This design was run with a modified .lib file in place of the original IHP SG13G2 PDK's. Gate delays, capacitances and power were changed (see the excerpt below), so these are not the results of the original IHP SG13G2. The PDK's .lef, .gds and wire RC files are unchanged.

--- src/rtl/comma_aligned_deserializer_pkg.sv ---
// Shared constants, state encoding and helpers for the comma-aligned deserializer.
package comma_aligned_deserializer_pkg;

  localparam int unsigned SYMBOL_W  = 10;
  localparam int unsigned BIT_CNT_W = 4;
  localparam int unsigned STATS_W   = 16;

  localparam logic [SYMBOL_W-1:0] K285_RD_NEG = 10'b0011111010;
  localparam logic [SYMBOL_W-1:0] K285_RD_POS = ~K285_RD_NEG;

  typedef enum logic [1:0] {
    BUSCANDO     = 2'd0,
    ADQUIRIENDO  = 2'd1,
    SINCRONIZADO = 2'd2
  } sync_state_t;

  function automatic logic [STATS_W-1:0] sat_inc16(input logic [STATS_W-1:0] v);
    return (&v) ? v : v + STATS_W'(1);
  endfunction

endpackage

--- src/rtl/comma_aligned_deserializer_bit_counter_mod10.sv ---
// Symbol bit position counter (0..9) with sync realign-to-0 and a boundary flag.
module bit_counter_mod10
  import comma_aligned_deserializer_pkg::*;
(
  input  logic clk,
  input  logic rst,
  input  logic enb,
  input  logic load,
  output logic boundary_c
);

  logic [BIT_CNT_W-1:0] cnt;

  always_ff @(posedge clk) begin
    if (rst) begin
      cnt <= '0;
    end else if (enb) begin
      if (load || boundary_c) cnt <= '0;
      else                    cnt <= cnt + BIT_CNT_W'(1);
    end
  end

  // The last bit of a symbol is sampled on the edge where the count reads 9.
  assign boundary_c = (cnt == BIT_CNT_W'(SYMBOL_W - 1));

endmodule

--- src/rtl/comma_aligned_deserializer.sv ---
// Serial-to-parallel stage with K28.5 boundary alignment and lock/unlock sync FSM.
// Optional COMMA_ALIGNER_STATS_EN adds the saturating realign counter `realineos`.
module comma_aligned_deserializer
  import comma_aligned_deserializer_pkg::*;
#(
  parameter int unsigned LOCK_COMMAS = 3,
  parameter int unsigned UNLOCK_ERRS = 2,
  parameter int unsigned CNT_W       = 3
) (
  input  logic                clk,
  input  logic                rst,
  input  logic                enb,
  input  logic                entrada,
  input  logic                esk285,
  output logic [SYMBOL_W-1:0] dato,
  output logic                datoValido,
  output logic                esComa,
  output logic                sincronizado,
  output logic                errorAlineacion
`ifdef COMMA_ALIGNER_STATS_EN
  ,
  output logic [STATS_W-1:0]  realineos
`endif
);

  sync_state_t         state;
  logic [SYMBOL_W-2:0] shreg;
  logic [CNT_W-1:0]    comma_cnt;
  logic [CNT_W-1:0]    err_cnt;
  logic [CNT_W-1:0]    comma_inc_c;
  logic [CNT_W-1:0]    err_inc_c;
  logic                boundary_c;
  logic                load_c;

  assign comma_inc_c = (&comma_cnt) ? comma_cnt : comma_cnt + CNT_W'(1);
  assign err_inc_c   = (&err_cnt)   ? err_cnt   : err_cnt   + CNT_W'(1);

  // Alignment is (re)set by any comma while searching or off-boundary while acquiring.
  assign load_c = esk285 &&
                  ((state == BUSCANDO) || ((state == ADQUIRIENDO) && !boundary_c));

  bit_counter_mod10 u_bit_cnt (
    .clk        (clk),
    .rst        (rst),
    .enb        (enb),
    .load       (load_c),
    .boundary_c (boundary_c)
  );

  always_ff @(posedge clk) begin
    if (rst) begin
      state           <= BUSCANDO;
      shreg           <= '0;
      comma_cnt       <= '0;
      err_cnt         <= '0;
      dato            <= '0;
      datoValido      <= 1'b0;
      esComa          <= 1'b0;
      sincronizado    <= 1'b0;
      errorAlineacion <= 1'b0;
`ifdef COMMA_ALIGNER_STATS_EN
      realineos       <= '0;
`endif
    end else begin
      datoValido      <= 1'b0;
      errorAlineacion <= 1'b0;
      if (enb) begin
        shreg <= {shreg[SYMBOL_W-3:0], entrada};
        unique case (state)
          BUSCANDO: begin
            if (esk285) begin
              comma_cnt <= CNT_W'(1);
              if (LOCK_COMMAS <= 1) begin
                state        <= SINCRONIZADO;
                sincronizado <= 1'b1;
                err_cnt      <= '0;
              end else begin
                state <= ADQUIRIENDO;
              end
            end
          end
          ADQUIRIENDO: begin
            if (esk285 && boundary_c) begin
              comma_cnt <= comma_inc_c;
              if (comma_inc_c >= CNT_W'(LOCK_COMMAS)) begin
                state        <= SINCRONIZADO;
                sincronizado <= 1'b1;
                err_cnt      <= '0;
              end
            end else if (esk285) begin
              comma_cnt <= CNT_W'(1);
`ifdef COMMA_ALIGNER_STATS_EN
              realineos <= sat_inc16(realineos);
`endif
            end
          end
          SINCRONIZADO: begin
            if (boundary_c) begin
              dato       <= {shreg, entrada};
              datoValido <= 1'b1;
              esComa     <= esk285;
              if (esk285) err_cnt <= '0;
            end else if (esk285) begin
              // Misaligned comma: flag it but keep the established alignment.
              errorAlineacion <= 1'b1;
              if (err_inc_c >= CNT_W'(UNLOCK_ERRS)) begin
                state        <= BUSCANDO;
                sincronizado <= 1'b0;
                comma_cnt    <= '0;
                err_cnt      <= '0;
`ifdef COMMA_ALIGNER_STATS_EN
                realineos    <= sat_inc16(realineos);
`endif
              end else begin
                err_cnt <= err_inc_c;
              end
            end
          end
          default: state <= BUSCANDO;
        endcase
      end
    end
  end

endmodule

--- config.mk ---
export PLATFORM = ihp-sg13g2
export DESIGN_NAME = comma_aligned_deserializer
export DESIGN_NICKNAME = d
export VERILOG_FILES = /design/src/rtl/comma_aligned_deserializer_pkg.sv /design/src/rtl/comma_aligned_deserializer_bit_counter_mod10.sv /design/src/rtl/comma_aligned_deserializer.sv
export SDC_FILE = /design/constraint.sdc
export NUM_CORES = 1
export LEC_CHECK = 0
export BUFFER_PORTS_ARGS = -buffer_cell sg13g2_buf_2
export CAP_MARGIN = 20
export CORE_MARGIN = 18
export CORE_UTILIZATION = 44
export CTS_CLUSTER_SIZE = 5
export DETAILED_ROUTE_END_ITERATION = 16
export LIB_FILES = /design/modified/sg13g2_stdcell_typ_1p20V_25C.lib
export PLACE_DENSITY = 0.67
export SLEW_MARGIN = 10
export SYNTH_ARGS = -nofsm -noshare
export SYNTH_HDL_FRONTEND = slang
export SYNTH_HIERARCHICAL = 1
export SYNTH_SLANG_ARGS = --single-unit
--- constraint.sdc ---
create_clock -name clk -period 1.05 [get_ports clk]
set_input_delay 0.21 -clock clk [delete_from_list [all_inputs] [get_ports clk]]
set_output_delay 0.21 -clock clk [all_outputs]
set_load 0.01 [all_outputs]
--- ihp-sg13g2_excerpts/config.mk ---
# Some lines of ihp-sg13g2/config.mk
# The design's config.mk overrides what is set with ?=.
export DONT_USE_CELLS += \
sg13g2_lgcp_1 \
sg13g2_sighold \
sg13g2_slgcp_1 \
sg13g2_dfrbp_2
export MIN_ROUTING_LAYER    ?= Metal2
export MAX_ROUTING_LAYER    ?= Metal5
--- ihp-sg13g2_excerpts/tech.lef ---
# Some lines of ihp-sg13g2/lef/sg13g2_tech.lef
LAYER Metal2
  TYPE ROUTING ;
  DIRECTION VERTICAL ;
  PITCH 0.48 ;
  WIDTH 0.20 ;
END Metal2
LAYER Metal3
  TYPE ROUTING ;
  DIRECTION HORIZONTAL ;
  PITCH 0.42 ;
  WIDTH 0.20 ;
END Metal3
LAYER Metal4
  TYPE ROUTING ;
  DIRECTION VERTICAL ;
  PITCH 0.48 ;
  WIDTH 0.20 ;
END Metal4
LAYER Metal5
  TYPE ROUTING ;
  DIRECTION HORIZONTAL ;
  PITCH 0.42 ;
  WIDTH 0.20 ;
END Metal5
# Some lines of ihp-sg13g2/lef/sg13g2_stdcell.lef
SITE CoreSite
  CLASS CORE ;
  SIZE 0.48 BY 3.78 ;
END CoreSite
--- ihp-sg13g2_excerpts/setRC.tcl ---
# Some lines of ihp-sg13g2/setRC.tcl
# kohm/um and pF/um, for estimates until the routed wires are extracted.
set_layer_rc -layer Metal2 -resistance 2.53519E-03 -capacitance 1.69121E-04
set_layer_rc -layer Metal3 -resistance 1.54329E-03 -capacitance 1.82832E-04
set_layer_rc -layer Metal4 -resistance 6.31424E-04 -capacitance 1.66454E-04
set_layer_rc -layer Metal5 -resistance 6.84051E-04 -capacitance 8.57431E-05
set_wire_rc -signal -resistance 2.07259E-03 -capacitance 1.73072E-04
set_wire_rc -clock -resistance 2.48603E-03 -capacitance 1.44812E-04
--- ihp-sg13g2_excerpts/modified/cells.lib ---
/* Modified .lib (not the original IHP SG13G2 values) */
/* An excerpt, not the whole library; the values are the modified ones that the flow read. Cells:
   for some kinds of gate, the type with the most total area after synthesis of run 1. It also
   covers part of the worst setup path after synthesis of run 1. Delay tables are given for some
   arcs of that path, cut to the rows and columns near its slews and loads. Where several tables fit
   an arc's edges, the slowest sets its delay; tables that set no delay on this path are left out.
   Further tables are examples, with their first few index points only. Everything else is left out.
   */
/* /design/modified/sg13g2_stdcell_typ_1p20V_25C.lib (modified) */
library (sg13g2_stdcell_typ_1p20V_25C) {
  delay_model : table_lookup;
  capacitive_load_unit (1,pf);
  leakage_power_unit : "1pW";
  time_unit : "1ns";
  voltage_unit : "1V";
  nom_voltage : 1.2;
  power_lut_template (POWER_7x7ds1) {
    variable_1 : input_transition_time;
    variable_2 : total_output_net_capacitance;
  }
  lu_table_template (TIMING_DELAY_7x7ds1) {
    variable_1 : input_net_transition;
    variable_2 : total_output_net_capacitance;
  }
  power_lut_template (passive_POWER_7x1ds1) {
    variable_1 : input_transition_time;
  }
  cell (sg13g2_a21oi_1) {
    area : 9.072;
    cell_leakage_power : 50.3699;
    pin (Y) {
      direction : "output";
      function : "!((A1*A2)+B1)";
      timing () {
        related_pin : "A1";
        timing_sense : negative_unate;
        timing_type : combinational;
        cell_rise (TIMING_DELAY_7x7ds1) {
          index_1 ("0.0186, 0.0966, 0.174");
          index_2 ("0.001, 0.0234, 0.039");
          values ( \
            "0.0609833, 0.232314, 0.349357", \
            "0.0944421, 0.274511, 0.392105", \
            "0.112758, 0.309988, 0.429078" \
          );
        }
      }
      internal_power () {
        related_pin : "B1";
        rise_power (POWER_7x7ds1) {
          index_1 ("0.0186, 0.0966, 0.174");
          index_2 ("0.001, 0.0234");
          values ( \
            "0.00282212, 0.00338519", \
            "0.00274732, 0.00307201", \
            "0.00294111, 0.00297568" \
          );
        }
      }
    }
    pin (A1) {
      direction : "input";
      capacitance : 0.00373726;
    }
    pin (A2) {
      direction : "input";
      capacitance : 0.00378137;
    }
    pin (B1) {
      direction : "input";
      capacitance : 0.00356908;
    }
  }
  cell (sg13g2_and2_1) {
    area : 9.072;
    pin (X) {
      direction : "output";
      function : "(A*B)";
      timing () {
        related_pin : "B";
        timing_sense : positive_unate;
        timing_type : combinational;
        cell_rise (TIMING_DELAY_7x7ds1) {
          index_1 ("0.0966, 0.174");
          index_2 ("0.001, 0.0234");
          values ( \
            "0.124174, 0.209125", \
            "0.149889, 0.236302" \
          );
        }
      }
    }
    pin (A) {
      direction : "input";
      capacitance : 0.00239001;
    }
    pin (B) {
      direction : "input";
      capacitance : 0.00238395;
    }
  }
  cell (sg13g2_and3_1) {
    area : 12.7008;
    cell_leakage_power : 95.3303;
    pin (X) {
      direction : "output";
      function : "(A*B*C)";
    }
    pin (A) {
      direction : "input";
      capacitance : 0.00238358;
    }
    pin (B) {
      direction : "input";
      capacitance : 0.00236355;
    }
    pin (C) {
      direction : "input";
      capacitance : 0.00237113;
    }
  }
  cell (sg13g2_buf_1) {
    area : 7.2576;
    cell_leakage_power : 43.0236;
    pin (X) {
      direction : "output";
      function : "A";
      timing () {
        related_pin : "A";
        timing_sense : positive_unate;
        timing_type : combinational;
        cell_rise (TIMING_DELAY_7x7ds1) {
          index_1 ("0.0186, 0.0966, 0.174");
          index_2 ("0.001, 0.0234, 0.039");
          values ( \
            "0.0407547, 0.0945583, 0.130291", \
            "0.0680389, 0.122367, 0.158157", \
            "0.0851062, 0.140039, 0.175761" \
          );
        }
      }
    }
    pin (A) {
      direction : "input";
      capacitance : 0.002535;
    }
  }
  cell (sg13g2_dfrbpq_1) {
    area : 48.9888;
    cell_leakage_power : 316.52;
    pin (Q) {
      direction : "output";
      function : "IQ";
      timing () {
        related_pin : "CLK";
        timing_sense : non_unate;
        timing_type : rising_edge;
        cell_fall (TIMING_DELAY_7x7ds1) {
          index_1 ("0.0186, 0.0966");
          index_2 ("0.001, 0.0234");
          values ( \
            "0.134228, 0.181933", \
            "0.166948, 0.214762" \
          );
        }
      }
    }
    pin (CLK) {
      direction : "input";
      capacitance : 0.00312974;
      internal_power () {
        rise_power (passive_POWER_7x1ds1) {
          index_1 ("0.0186, 0.0966, 0.174");
          values ( \
            "0.0152446, 0.0147115, 0.0147479" \
          );
        }
      }
    }
    pin (D) {
      direction : "input";
      capacitance : 0.00160417;
    }
    pin (RESET_B) {
      direction : "input";
      capacitance : 0.00574793;
    }
    ff (IQ,IQN) {
      clear : "RESET_B'";
      clocked_on : "CLK";
      next_state : "D";
    }
  }
  cell (sg13g2_inv_1) {
    area : 5.4432;
    cell_leakage_power : 30.8716;
    pin (Y) {
      direction : "output";
      function : "!(A)";
      timing () {
        related_pin : "A";
        timing_sense : negative_unate;
        timing_type : combinational;
        cell_rise (TIMING_DELAY_7x7ds1) {
          index_1 ("0.0186, 0.0966, 0.174");
          index_2 ("0.001, 0.0234");
          values ( \
            "0.0222099, 0.0916887", \
            "0.0430201, 0.137569", \
            "0.053416, 0.173912" \
          );
        }
      }
    }
    pin (A) {
      direction : "input";
      capacitance : 0.00232263;
    }
  }
  cell (sg13g2_nand2_1) {
    area : 7.2576;
    cell_leakage_power : 63.3716;
    pin (Y) {
      direction : "output";
      function : "!(A*B)";
      internal_power () {
        related_pin : "B";
        rise_power (POWER_7x7ds1) {
          index_1 ("0.0186, 0.0966, 0.174");
          index_2 ("0.001, 0.0234");
          values ( \
            "0.00180306, 0.00193944", \
            "0.00166205, 0.00181361", \
            "0.00176959, 0.00175661" \
          );
        }
      }
    }
    pin (A) {
      direction : "input";
      capacitance : 0.00245304;
    }
    pin (B) {
      direction : "input";
      capacitance : 0.0025314;
    }
  }
  cell (sg13g2_nand2b_2) {
    area : 14.5152;
    pin (Y) {
      direction : "output";
      function : "!(!A_N*B)";
      timing () {
        related_pin : "A_N";
        timing_sense : positive_unate;
        timing_type : combinational;
        cell_fall (TIMING_DELAY_7x7ds1) {
          index_1 ("0.0186, 0.0966");
          index_2 ("0.001, 0.0468, 0.078");
          values ( \
            "0.0774765, 0.173174, 0.234576", \
            "0.112596, 0.208501, 0.269981" \
          );
        }
      }
    }
    pin (A_N) {
      direction : "input";
      capacitance : 0.00186973;
    }
    pin (B) {
      direction : "input";
      capacitance : 0.00477331;
    }
  }
  cell (sg13g2_nor2_1) {
    area : 7.2576;
    cell_leakage_power : 31.5109;
    pin (Y) {
      direction : "output";
      function : "!(A+B)";
      timing () {
        related_pin : "A";
        timing_sense : negative_unate;
        timing_type : combinational;
        cell_rise (TIMING_DELAY_7x7ds1) {
          index_1 ("0.0186, 0.0966");
          index_2 ("0.001, 0.0234");
          values ( \
            "0.0474011, 0.195396", \
            "0.07414, 0.230565" \
          );
        }
      }
    }
    pin (A) {
      direction : "input";
      capacitance : 0.00361841;
    }
    pin (B) {
      direction : "input";
      capacitance : 0.00347368;
    }
  }
  cell (sg13g2_nor3_1) {
    area : 9.072;
    pin (Y) {
      direction : "output";
      function : "!(A+B+C)";
      timing () {
        related_pin : "C";
        timing_sense : negative_unate;
        timing_type : combinational;
        cell_fall (TIMING_DELAY_7x7ds1) {
          index_1 ("0.0186, 0.0966");
          index_2 ("0.001, 0.0234, 0.039");
          values ( \
            "0.0269664, 0.0828369, 0.120359", \
            "0.0535884, 0.134971, 0.175915" \
          );
        }
      }
    }
    pin (A) {
      direction : "input";
      capacitance : 0.00358307;
    }
    pin (B) {
      direction : "input";
      capacitance : 0.00359649;
    }
    pin (C) {
      direction : "input";
      capacitance : 0.00344952;
    }
  }
  cell (sg13g2_o21ai_1) {
    area : 9.072;
    cell_leakage_power : 49.3896;
    pin (Y) {
      direction : "output";
      function : "!((A1+A2)*B1)";
      timing () {
        related_pin : "A1";
        timing_sense : negative_unate;
        timing_type : combinational;
        cell_rise (TIMING_DELAY_7x7ds1) {
          index_1 ("0.0186, 0.0966");
          index_2 ("0.001, 0.0234, 0.039");
          values ( \
            "0.0761993, 0.254935, 0.377322", \
            "0.108697, 0.291876, 0.414586" \
          );
        }
      }
      timing () {
        related_pin : "B1";
        timing_sense : negative_unate;
        timing_type : combinational;
        when : "(!A1 * A2)";
        cell_fall (TIMING_DELAY_7x7ds1) {
          index_1 ("0.0186, 0.0966, 0.174");
          index_2 ("0.001, 0.0234, 0.039");
          values ( \
            "0.034807, 0.14298, 0.216241", \
            "0.0585033, 0.187992, 0.262355", \
            "0.0710864, 0.22647, 0.305878" \
          );
        }
      }
    }
    pin (A1) {
      direction : "input";
      capacitance : 0.0030344;
    }
    pin (A2) {
      direction : "input";
      capacitance : 0.00300654;
    }
    pin (B1) {
      direction : "input";
      capacitance : 0.00288867;
    }
  }
  cell (sg13g2_or2_1) {
    area : 9.072;
    cell_leakage_power : 49.4048;
    pin (X) {
      direction : "output";
      function : "(A+B)";
      timing () {
        related_pin : "A";
        timing_sense : positive_unate;
        timing_type : combinational;
        cell_rise (TIMING_DELAY_7x7ds1) {
          index_1 ("0.0186, 0.0966");
          index_2 ("0.001, 0.0234");
          values ( \
            "0.072713, 0.15782", \
            "0.120654, 0.206436" \
          );
        }
      }
    }
    pin (A) {
      direction : "input";
      capacitance : 0.00254281;
    }
    pin (B) {
      direction : "input";
      capacitance : 0.00236603;
    }
  }
  cell (sg13g2_tiehi) {
    area : 7.2576;
    cell_leakage_power : 23.8071;
    pin (L_HI) {
      direction : "output";
      function : "1";
    }
  }
  cell (sg13g2_xor2_1) {
    area : 14.5152;
    cell_leakage_power : 103.498;
    pin (X) {
      direction : "output";
      function : "(A^B)";
      timing () {
        related_pin : "A";
        timing_sense : non_unate;
        timing_type : combinational;
        cell_rise (TIMING_DELAY_7x7ds1) {
          index_1 ("0.0186, 0.0966, 0.174");
          index_2 ("0.001, 0.0234");
          values ( \
            "0.0804549, 0.261214", \
            "0.119655, 0.306561", \
            "0.143645, 0.344733" \
          );
        }
      }
    }
    pin (A) {
      direction : "input";
      capacitance : 0.00591763;
    }
    pin (B) {
      direction : "input";
      capacitance : 0.00528968;
    }
  }
}
The following results are with the modified .lib, not the original.
; Word-level counts from Yosys, hierarchy flattened
; Index checks and enable logic that the tools add are counted.
; Widths: inputs -> output; s select.
[totals]
regBits = 35
output_inout_bits = 14
elab_cells = 75
[op_classes]
n_addsub = 3
order_cmp = 2
eq_ne = 9
n_mux = 31
bitwise = 2
n_reduce_logical = 18
[ops]
columns = op, count
row1 = $mux 3, 13
row2 = $reduce_and 7->1, 2
row3 = $mux 2, 6
row4 = $reduce_and 5->1, 2
row5 = $pmux 3 s3, 1
row6 = $reduce_and 3->1, 3
row7 = $ne 2x2->1 const B, 4
row8 = $mux 1, 7
row9 = $add 3x1->3 const B, 2
row10 = $ge 3x2->1 const B, 2
row11 = $pmux 2 s3, 1
row12 = $pmux 3 s2, 1
row13 = $add 4x1->4 const B, 1
row14 = $eq 4x4->1 const B, 1
row15 = $mux 4, 1
row16 = $ne 2x1->1 const B, 2
row17 = $reduce_or 4->1, 1
row18 = $logic_and 1x1->1, 3
row19 = $reduce_bool 3->1, 1
row20 = $reduce_or 3->1, 1
row21 = $eq 2x1->1 const B, 1
row22 = $eq 2x2->1 const B, 1
row23 = $logic_not 2->1, 1
row24 = $logic_or 1x1->1, 2
row25 = 4 further kinds, 5

; Depth between registers and ports, before layout
; Gate-level depths: netlist of run 1.
[logic_depth]
word_depth = 7
depth_mapped = 7
ltp_nobuf = 7

; By module
; Netlist of run 1, hierarchy kept.
[by_module_without_submodules]
columns = mod, instances, cells_per_inst, area_each_um2, seq_area_each_um2
row1 = comma_aligned_deserializer, 1, 148, 2527.4, 1420.7
row2 = bit_counter_mod10, 1, 26, 411.8, 196.0

; Least setup slack after synthesis of run 1
; OpenSTA, ideal clock, no wires.
[synth_timing]
path_type = register -> register
startpoint = register u_bit_cnt.cnt[1]
endpoint = register u_bit_cnt.cnt[1]
setup_ns = 0.114
arrival_time_ns = 0.945
required_time_ns = 0.936
slack_ns = -0.009
path_stages_with_launch = 8
n_path_buf = 0
period_less_slack_ns = 1.059
cell_sequence = dfrbpq_1 nand2b_2 nor2_1 and2_1 nor3_1 nor2_1 o21ai_1 o21ai_1
[synth_via]
elab_chain_len = 7
elab_cells_between_ends = 8
cone_classes = 1 x add/sub / 1 x eq/ne / 1 x mux / 5 x reduce/logical
[synth_lines]
columns = element, line
row1 = from (decl), comma_aligned_deserializer_bit_counter_mod10.sv:12  ; logic [BIT_CNT_W-1:0] cnt;
row2 = from (signal assigned), comma_aligned_deserializer_bit_counter_mod10.sv:19  ; else cnt <= cnt + BIT_CNT_W'(1);
row3 = $eq 4x4->1, comma_aligned_deserializer_bit_counter_mod10.sv:24  ; assign boundary_c = (cnt == BIT_CNT_W'(SYMBOL_W - 1));
row4 = via boundary_c, comma_aligned_deserializer.sv:32  ; logic boundary_c;
row5 = $logic_not 1->1, comma_aligned_deserializer.sv:40  ; ((state == BUSCANDO) || ((state == ADQUIRIENDO) && !boundary_c));
row6 = $logic_and 1x1->1, comma_aligned_deserializer.sv:40
row7 = $logic_or 1x1->1, comma_aligned_deserializer.sv:40
row8 = $logic_and 1x1->1, comma_aligned_deserializer.sv:39  ; assign load_c = esk285 &&
row9 = via load_c, comma_aligned_deserializer.sv:33  ; logic load_c;
row10 = $logic_or 1x1->1, comma_aligned_deserializer_bit_counter_mod10.sv:18  ; if (load || boundary_c) cnt <= '0;
row11 = $mux 4, comma_aligned_deserializer_bit_counter_mod10.sv:18
; The timed path passes the listed nets, and every way through them passes these cells.
; A chain may end at the register's enable or synchronous reset.

; Worst setup path after layout of run 1
[layout_timing]
startpoint = register u_bit_cnt.cnt[1]
endpoint = register u_bit_cnt.cnt[3]
; The elaborated chain is that of the path after synthesis.

; Cells and area after synthesis of run 1, for the excerpt's cell types
[synth_cell_usage]
columns = lib_cell, count, total_area_um2
row1 = dfrbpq_1, 33, 1616.6
row2 = nand2_1, 37, 268.5
row3 = a21oi_1, 17, 154.2
row4 = o21ai_1, 8, 72.6
row5 = nor2_1, 7, 50.8
row6 = inv_1, 6, 32.7
row7 = buf_1, 4, 29.0
row8 = nand2b_2, 2, 29.0
row9 = or2_1, 3, 27.2
row10 = and3_1, 2, 25.4
row11 = and2_1, 2, 18.1
row12 = nor3_1, 2, 18.1
row13 = tiehi, 2, 14.5
row14 = xor2_1, 1, 14.5
row15 = other types (14), 48, 567.8
row16 = total, 174, 2939.3

; Slew, load and delay along the worst setup path after synthesis of run 1
; OpenSTA, ideal clock, no wires.
[synth_launch]
path_type = register -> register
launch_clock_arrival_ns = 0.0000
[synth_arcs]
columns = lib_cell, pins, edges, input_slew_ns, load_cap_pF, arc_delay_ns
row1 = dfrbpq_1, CLK->Q, rise->fall, 0.0000, 0.0110, 0.1478
row2 = nand2b_2, A_N->Y, fall->fall, 0.0376, 0.0066, 0.0978
row3 = nor2_1, A->Y, fall->rise, 0.0410, 0.0156, 0.1529
row4 = and2_1, B->X, rise->rise, 0.1645, 0.0112, 0.1859
row5 = nor3_1, C->Y, rise->fall, 0.0739, 0.0099, 0.0752
row6 = nor2_1, A->Y, fall->rise, 0.0664, 0.0030, 0.0772
row7 = o21ai_1, B1->Y, rise->fall, 0.0545, 0.0106, 0.0963
row8 = o21ai_1, A1->Y, fall->rise, 0.0927, 0.0016, 0.1119
[synth_capture]
arrival_time_ns = 0.9448
required_time_ns = 0.9360
slack_ns = -0.0088

The following results are with the modified .lib, not the original.
==> out/qor.yml, run 1 <==
status:
  status: "finished clean"
finish:
  num_antenna_cells: 0
  fillers: 374
  areaGrowthSynthToFinish_pct: 26.0
  final_util: 0.575
  finalInstanceArea_um2: 3710
  drive_gt1_frac: 0.269
  nNetsFinal: 260
  final_cells: 260
setup_path:
  path_max_fanout: 4
  crit_type: "flip-flop to flip-flop"
  critPathCapture: "u_bit_cnt/cnt[3]$_SDFFE_PP0P_"
  cp-end-kind: "flip-flop"
  cp.arrival_ns: 1.08
  r2r_end: "u_bit_cnt/cnt[3]$_SDFFE_PP0P_"
  r2r-start: "u_bit_cnt/cnt[1]$_SDFFE_PP0P_"
  rr_worst_depth: 7
  critPathRequiredTime_ns: 1.12
  critPathLaunchType: "flip-flop"
  ff2ff_setup_slack_ns: 0.04
  startpoint: "u_bit_cnt/cnt[1]$_SDFFE_PP0P_"
drt:
  routedLengthmetal2_mm: 2.82
  drc: 0
  wl_per_cell_um: 18.8
  drt_iter0_markers: 67
  vias: 1371
  metal4_length_um: 115
  drt_pre_antenna_iters: 4
  metal3WireLength_mm: 1.97
  vias_per_cell: 5.27
  routed_wl_mm: 4.90
  antenna_left: 0
grt:
  grt_pass1_wl_mm: 7.91
  first_global_vias: 1356
  grt_max_degree: 9
  grt-ovfl-total: 0
  track_usage: 0.0525
  antenna_found_initial: 0
clocking:
  root_buffer: "buf_4"
  insertion_delay_ns: 0.19
  h-tree-depth: 3
  clk_pin_slew_ns: 0.03
  cts_buffer_depth: 2
  clock-sinks: 33
  cts_buffers: 9
  cts_tree: "built"
timing:
  rsz0062_at_grt: "yes"
  worst_pin_slew_ns: 0.221
  relSlewSlack: 0.912
  finalHoldViolCount: 0
  min_period_ns: 1.01
  report.final.slew_viol_count: 0
  fmax_ghz: 0.988
  final.period_utilization: 0.964
  finalSetupViolations: 0
  holdWs_ns: 0.191
  clock_skew_ns: 0.00491
  drv_fanout: 0
logic_synthesis:
  synth-seq-cells: 33
  yosysWarnings: 4
  yosys-top-cells-count: "nand2_1 (37), dfrbpq_1 (33), a21oi_1 (17)"
  synth.top_cell.area_share: 0.550
  syn_avg_cell_area_um2: 16.9
  yosysUniqueCellTypes: 28
  ys_top_cells_by_area: "dfrbpq_1 (55%), nand2_1 (9.1%), a21oi_1 (5.2%), a21oi_2 (4.9%), nand2_2 (3.7%)"
  synth_ff_type: "dfrbpq_1"
  yosys.area.top_type: "dfrbpq_1"
  synth_most_common_cell: "nand2_1"
  synth_cells: 174
  syn-cell-area_um2: 2940
  ys_seq_area_frac: 0.550
power_and_ir_drop:
  max-vdd-ir-drop_v: 0.00570
  p_leak_nw: 80.3
  power_density_nw_per_um2: 887
floorplan:
  start_util: 0.456
  io_pins: 19
  dieArea_um2: 13900
  chipWidth_um: 118
  core_um2: 6440
  taps: 0
  die_h_um: 118
  row_count: 21
placement:
  numPortBuffers: 18
  dpl_cell_area_um2: 3450
  place_inst: 240
  globalplace.congestion: 0.462
  hpwl_mm: 3.56
job:
  drv_cap: 0
worst_hold_path:
  hp-class: "primary input to flip-flop"
-- sequential cells by signal, summed over array words and instances (netlist names) --
signal	flops
comma_cnt	3
dato	10
datoValido	1
err_cnt	1
errorAlineacion	1
esComa	1
shreg	9
sincronizado	1
state	2
u_bit_cnt/cnt	4
-- power by group --
part           switching [mW]  total (mW)  internal [mW]
Clock                   0.345       0.817          0.472
Combinational          0.0667      0.0987         0.0320
Sequential            0.00665        2.37           2.36
Total                   0.418        3.29           2.87
-- cell usage in the layout (no fill, tap or decap), types with 3 or more instances in the layout --
cell type  Yosys  layout
a21oi_2       10      13
nand2_1       37      37
nand2b_1       7       7
buf_4          0       9
nand3b_1       4       4
inv_1          6       6
nor2_1         7       5
or2_1          3       3
buf_2          1      30
dfrbpq_1      33      33
tiehi          2      33
nand3_1        3       3
nand4_1        4       4
nand2_2       10      10
o21ai_1        8       8
buf_1          4      21
a21oi_1       17      14
-- cells by family after synthesis --
kind of cell | after synthesis | share of synthesized area
and+or+nand+nor | 87 | 0.264
other | 2 | 0.00494
AOI/OAI and AO/OA | 39 | 0.144
DFF | 33 | 0.550
xor gates and xnor gates | 1 | 0.00494
buffers and inverters | 12 | 0.0321
-- layout make-up --
type                            instances  area [µm²]  share of cell area
Multi-Input combinational cell        127        1240               0.334
Sequential cell                        33        1620               0.436
Clock buffer                           16         194              0.0524
Inverter                                6        32.7             0.00881
Timing Repair Buffer                   45         385               0.104
Tie cell                               33         240              0.0646
-- per-stage QoR --
step | TNS, ns | setup slack [ns] | power (mW)
2_1_floorplan | 0 | 0.0426 | 2.45
4_1_cts | 0 | 0.0173 | 3.30
3_3_place_gp | 0 | 0.0202 | 2.49
5_1_grt | -0.367 | -0.0722 | 3.37
3_5_place_dp | -0.00279 | -0.00231 | 2.49
6_report | 0 | 0.0376 | 3.29
-- worst max-delay path: stages (launching register included) --
cell and delay, ns:
dfrbpq_1 0.15, nand2b_2 0.10, nor2_2 0.11, and2_1 0.15, nor3_1 0.06, nor2_1 0.08, o21ai_1 0.13, a22oi_1 0.13
-- worst min-delay path by stage --
stage / slack, ns / start / to / cells past startpoint
6_report: 0.19 / rst / comma_cnt[1]$_SDFFE_PP0P_ / 2
5_1_grt: 0.18 / entrada / dato[0]$_SDFFE_PP0P_ / 3
4_1_cts: 0.19 / rst / comma_cnt[1]$_SDFFE_PP0P_ / 2
2_1_floorplan: 0.26 / shreg[8]$_SDFFE_PP0P_ / dato[9]$_SDFFE_PP0P_ / 2
3_5_place_dp: 0.28 / shreg[8]$_SDFFE_PP0P_ / dato[9]$_SDFFE_PP0P_ / 2
3_3_place_gp: 0.27 / shreg[8]$_SDFFE_PP0P_ / dato[9]$_SDFFE_PP0P_ / 2
-- routing by layer --
layer	up-vias	track usage	share of wire
Metal1	746	-	-
Metal2	590	0.145	0.58
Metal3	35	0.0748	0.40
Metal4	0	0	0.023
Metal5	-	0	0
-- what timing repair did --
item / 4_1_cts / 5_1_grt
resized for setup: 0 / 8
pin swaps: 1 / 10
setup buffers: 2 / 3
hold buffers: 0 / 0
endpoints found under the setup margin: 2 / 21
Note: power is estimated with default switching activity, not from simulation.
==> run 2, diff against run 1 <==
CORE_UTILIZATION = 40   (was 44)
CTS_BUF_LIST = sg13g2_buf_4   (was unset)
PLACE_DENSITY = unset   (was 0.67)
The following results are with the modified .lib, not the original.
==> run 2 against run 1 <==
Net effect: maximum frequency decreased by 0.72%; die area increased by 6.9%; first-iteration DRC count decreased by 39%; clock skew decreased by 0.0038 ns; critical path type unchanged.
==> out/qor.yml, run 2 (same netlist as run 1, synthesis figures left out) <==
status:
  status: "finished clean"
drt:
  wl_per_cell_um: 18.0
  routed_wl_mm: 4.73
  vias_per_cell: 5.01
  drt_pre_antenna_iters: 4
  vias: 1317
  drc: 0
  antenna_left: 0
  drt_iter0_markers: 41
  metal3WireLength_mm: 2.07
  routedLengthmetal2_mm: 2.63
  metal4_length_um: 30
clocking:
  cts_hold_buf: 0
  cts_buffer_depth: 2
  insertion_delay_ns: 0.18
  root_buffer: "buf_4"
  cts_buffers: 9
  h-tree-depth: 3
  clock-sinks: 33
  clk_pin_slew_ns: 0.04
  cts_tree: "built"
floorplan:
  core_um2: 7110
  die_h_um: 122
  chipWidth_um: 122
  dieArea_um2: 14800
  start_util: 0.414
  taps: 0
  row_count: 22
  io_pins: 19
timing:
  relSlewSlack: 0.927
  report.final.slew_viol_count: 0
  min_period_ns: 1.02
  clock_skew_ns: 0.00112
  drv_fanout: 0
  finalSetupViolations: 0
  fmax_ghz: 0.981
  worst_pin_slew_ns: 0.184
  rsz0062_at_grt: "yes"
  final.period_utilization: 0.971
  finalHoldViolCount: 0
  finalWorstSetupSlack_ns: 0.0302
placement:
  globalplace.congestion: 0.449
  place_inst: 239
  dpl_cell_area_um2: 3470
  hpwl_mm: 3.62
  numPortBuffers: 18
  post-place-ws_ns: -0.0586
worst_hold_path:
  min_path_cells: 2
  hold_start: "rst"
  min_delay_worst_endpoint: "state[0]$_SDFFE_PP0P_"
  hp-class: "primary input to flip-flop"
power_and_ir_drop:
  finalPower_mw: 3.41
  seqPwrFrac: 0.695
  p_leak_nw: 93.6
  power_switching_uw: 424
  comb_power_share: 0.029
  intPower_mw: 2.99
  swShare: 0.124
  power_density_nw_per_um2: 899
  clockPowerShare: 0.276
  max-vdd-ir-drop_v: 0.0110
finish:
  finalInstanceArea_um2: 3800
  drive_gt1_frac: 0.285
  num_antenna_cells: 0
  final_cell_mix: "nand2_1 (36), tiehi (33), dfrbpq_1 (32), buf_2 (24), buf_1 (21)"
  final_util: 0.535
  final_common_cell: "nand2_1"
  areaGrowthSynthToFinish_pct: 29.3
  largest_reg_flops: 10
  max_flop_register: "dato"
  nNetsFinal: 263
  reg.largest.list: "dato: 10 flops, shreg: 9 flops, u_bit_cnt/cnt: 4 flops"
  final_cells: 263
setup_path:
  ff2ff_setup_slack_ns: 0.03
  worst-path-buf-inv: 2
  critPathRequiredTime_ns: 1.10
  path_max_fanout: 3
  startpoint: "u_bit_cnt/cnt[1]$_SDFFE_PP0P_"
  cpMaxStageDelayCell: "a221oi_1"
  r2r-start: "u_bit_cnt/cnt[1]$_SDFFE_PP0P_"
  r2r_end: "comma_cnt[2]$_SDFFE_PP0P_"
  cp.arrival_ns: 1.07
  path_delay_family: "compound AO/OA/AOI/OAI gates"
  cp-end-kind: "flip-flop"
  crit_chain: "nand2b_2 > nor2_2 > buf_2 > buf_1 > nand3b_1 > o21ai_1 > a221oi_1"
  rr_worst_depth: 7
  crit_type: "flip-flop to flip-flop"
  worst_path_largest_cell_delay_ns: 0.20
  critPathLaunchType: "flip-flop"
grt:
  grt_max_degree: 9
  first_global_vias: 1365
  track_usage: 0.0483
  grt_pass1_wl_mm: 7.59
  antenna_found_initial: 0
  grt-ovfl-total: 0
job:
  drv_cap: 0
[run 2: power groups by stage]
stage / combinational [mW] / sequential (mW) / clock, mW
2_1_floorplan: 0.0574 / 2.39 / 0
3_3_place_gp: 0.0921 / 2.39 / 0
3_5_place_dp: 0.0931 / 2.39 / 0
4_1_cts: 0.0943 / 2.37 / 0.971
5_1_grt: 0.112 / 2.37 / 1.03
6_report: 0.0993 / 2.37 / 0.943
[run 2: repair_timing]
item | 4_1_cts | 5_1_grt
endpoints found under the setup margin | 4 | 18
pin swaps | 2 | 12
resized for setup | 0 | 10
setup buffers | 3 | 6
[run 2: area by class of cell]
| type | count | area [µm²] |
|---|---|---|
| multi-input combinational | 127 | 1240 |
| fill | 434 | 3310 |
| sequential | 33 | 1620 |
| timing repair buffer | 48 | 432 |
| inverter | 6 | 32.7 |
| clock buffer | 16 | 232 |
| tie | 33 | 240 |
[run 2: through the flow]
stage,hold WS [ns],TNS [ns]
2_1_floorplan,0.257,0
3_3_place_gp,0.270,0
3_5_place_dp,0.274,-0.0587
4_1_cts,0.178,0
5_1_grt,0.176,-0.303
6_report,0.185,0
[run 2: routing by layer]
layer,share of wire,global-route usage,vias to the layer above
Metal1,-,-,751
Metal2,0.56,0.123,555
Metal3,0.44,0.0759,11
Metal4,0.0063,0,0
Metal5,0,0,-
[run 2: worst max path at each step]
stage / to / slack [ns] / cells past startpoint
6_report: comma_cnt[2]$_SDFFE_PP0P_ / 0.03 / 7
5_1_grt: comma_cnt[2]$_SDFFE_PP0P_ / -0.06 / 7
4_1_cts: u_bit_cnt/cnt[3]$_SDFFE_PP0P_ / 0.002 / 8
3_5_place_dp: u_bit_cnt/cnt[1]$_SDFFE_PP0P_ / -0.06 / 7
3_3_place_gp: u_bit_cnt/cnt[1]$_SDFFE_PP0P_ / 0.03 / 7
2_1_floorplan: u_bit_cnt/cnt[3]$_SDFFE_PP0P_ / 0.04 / 7
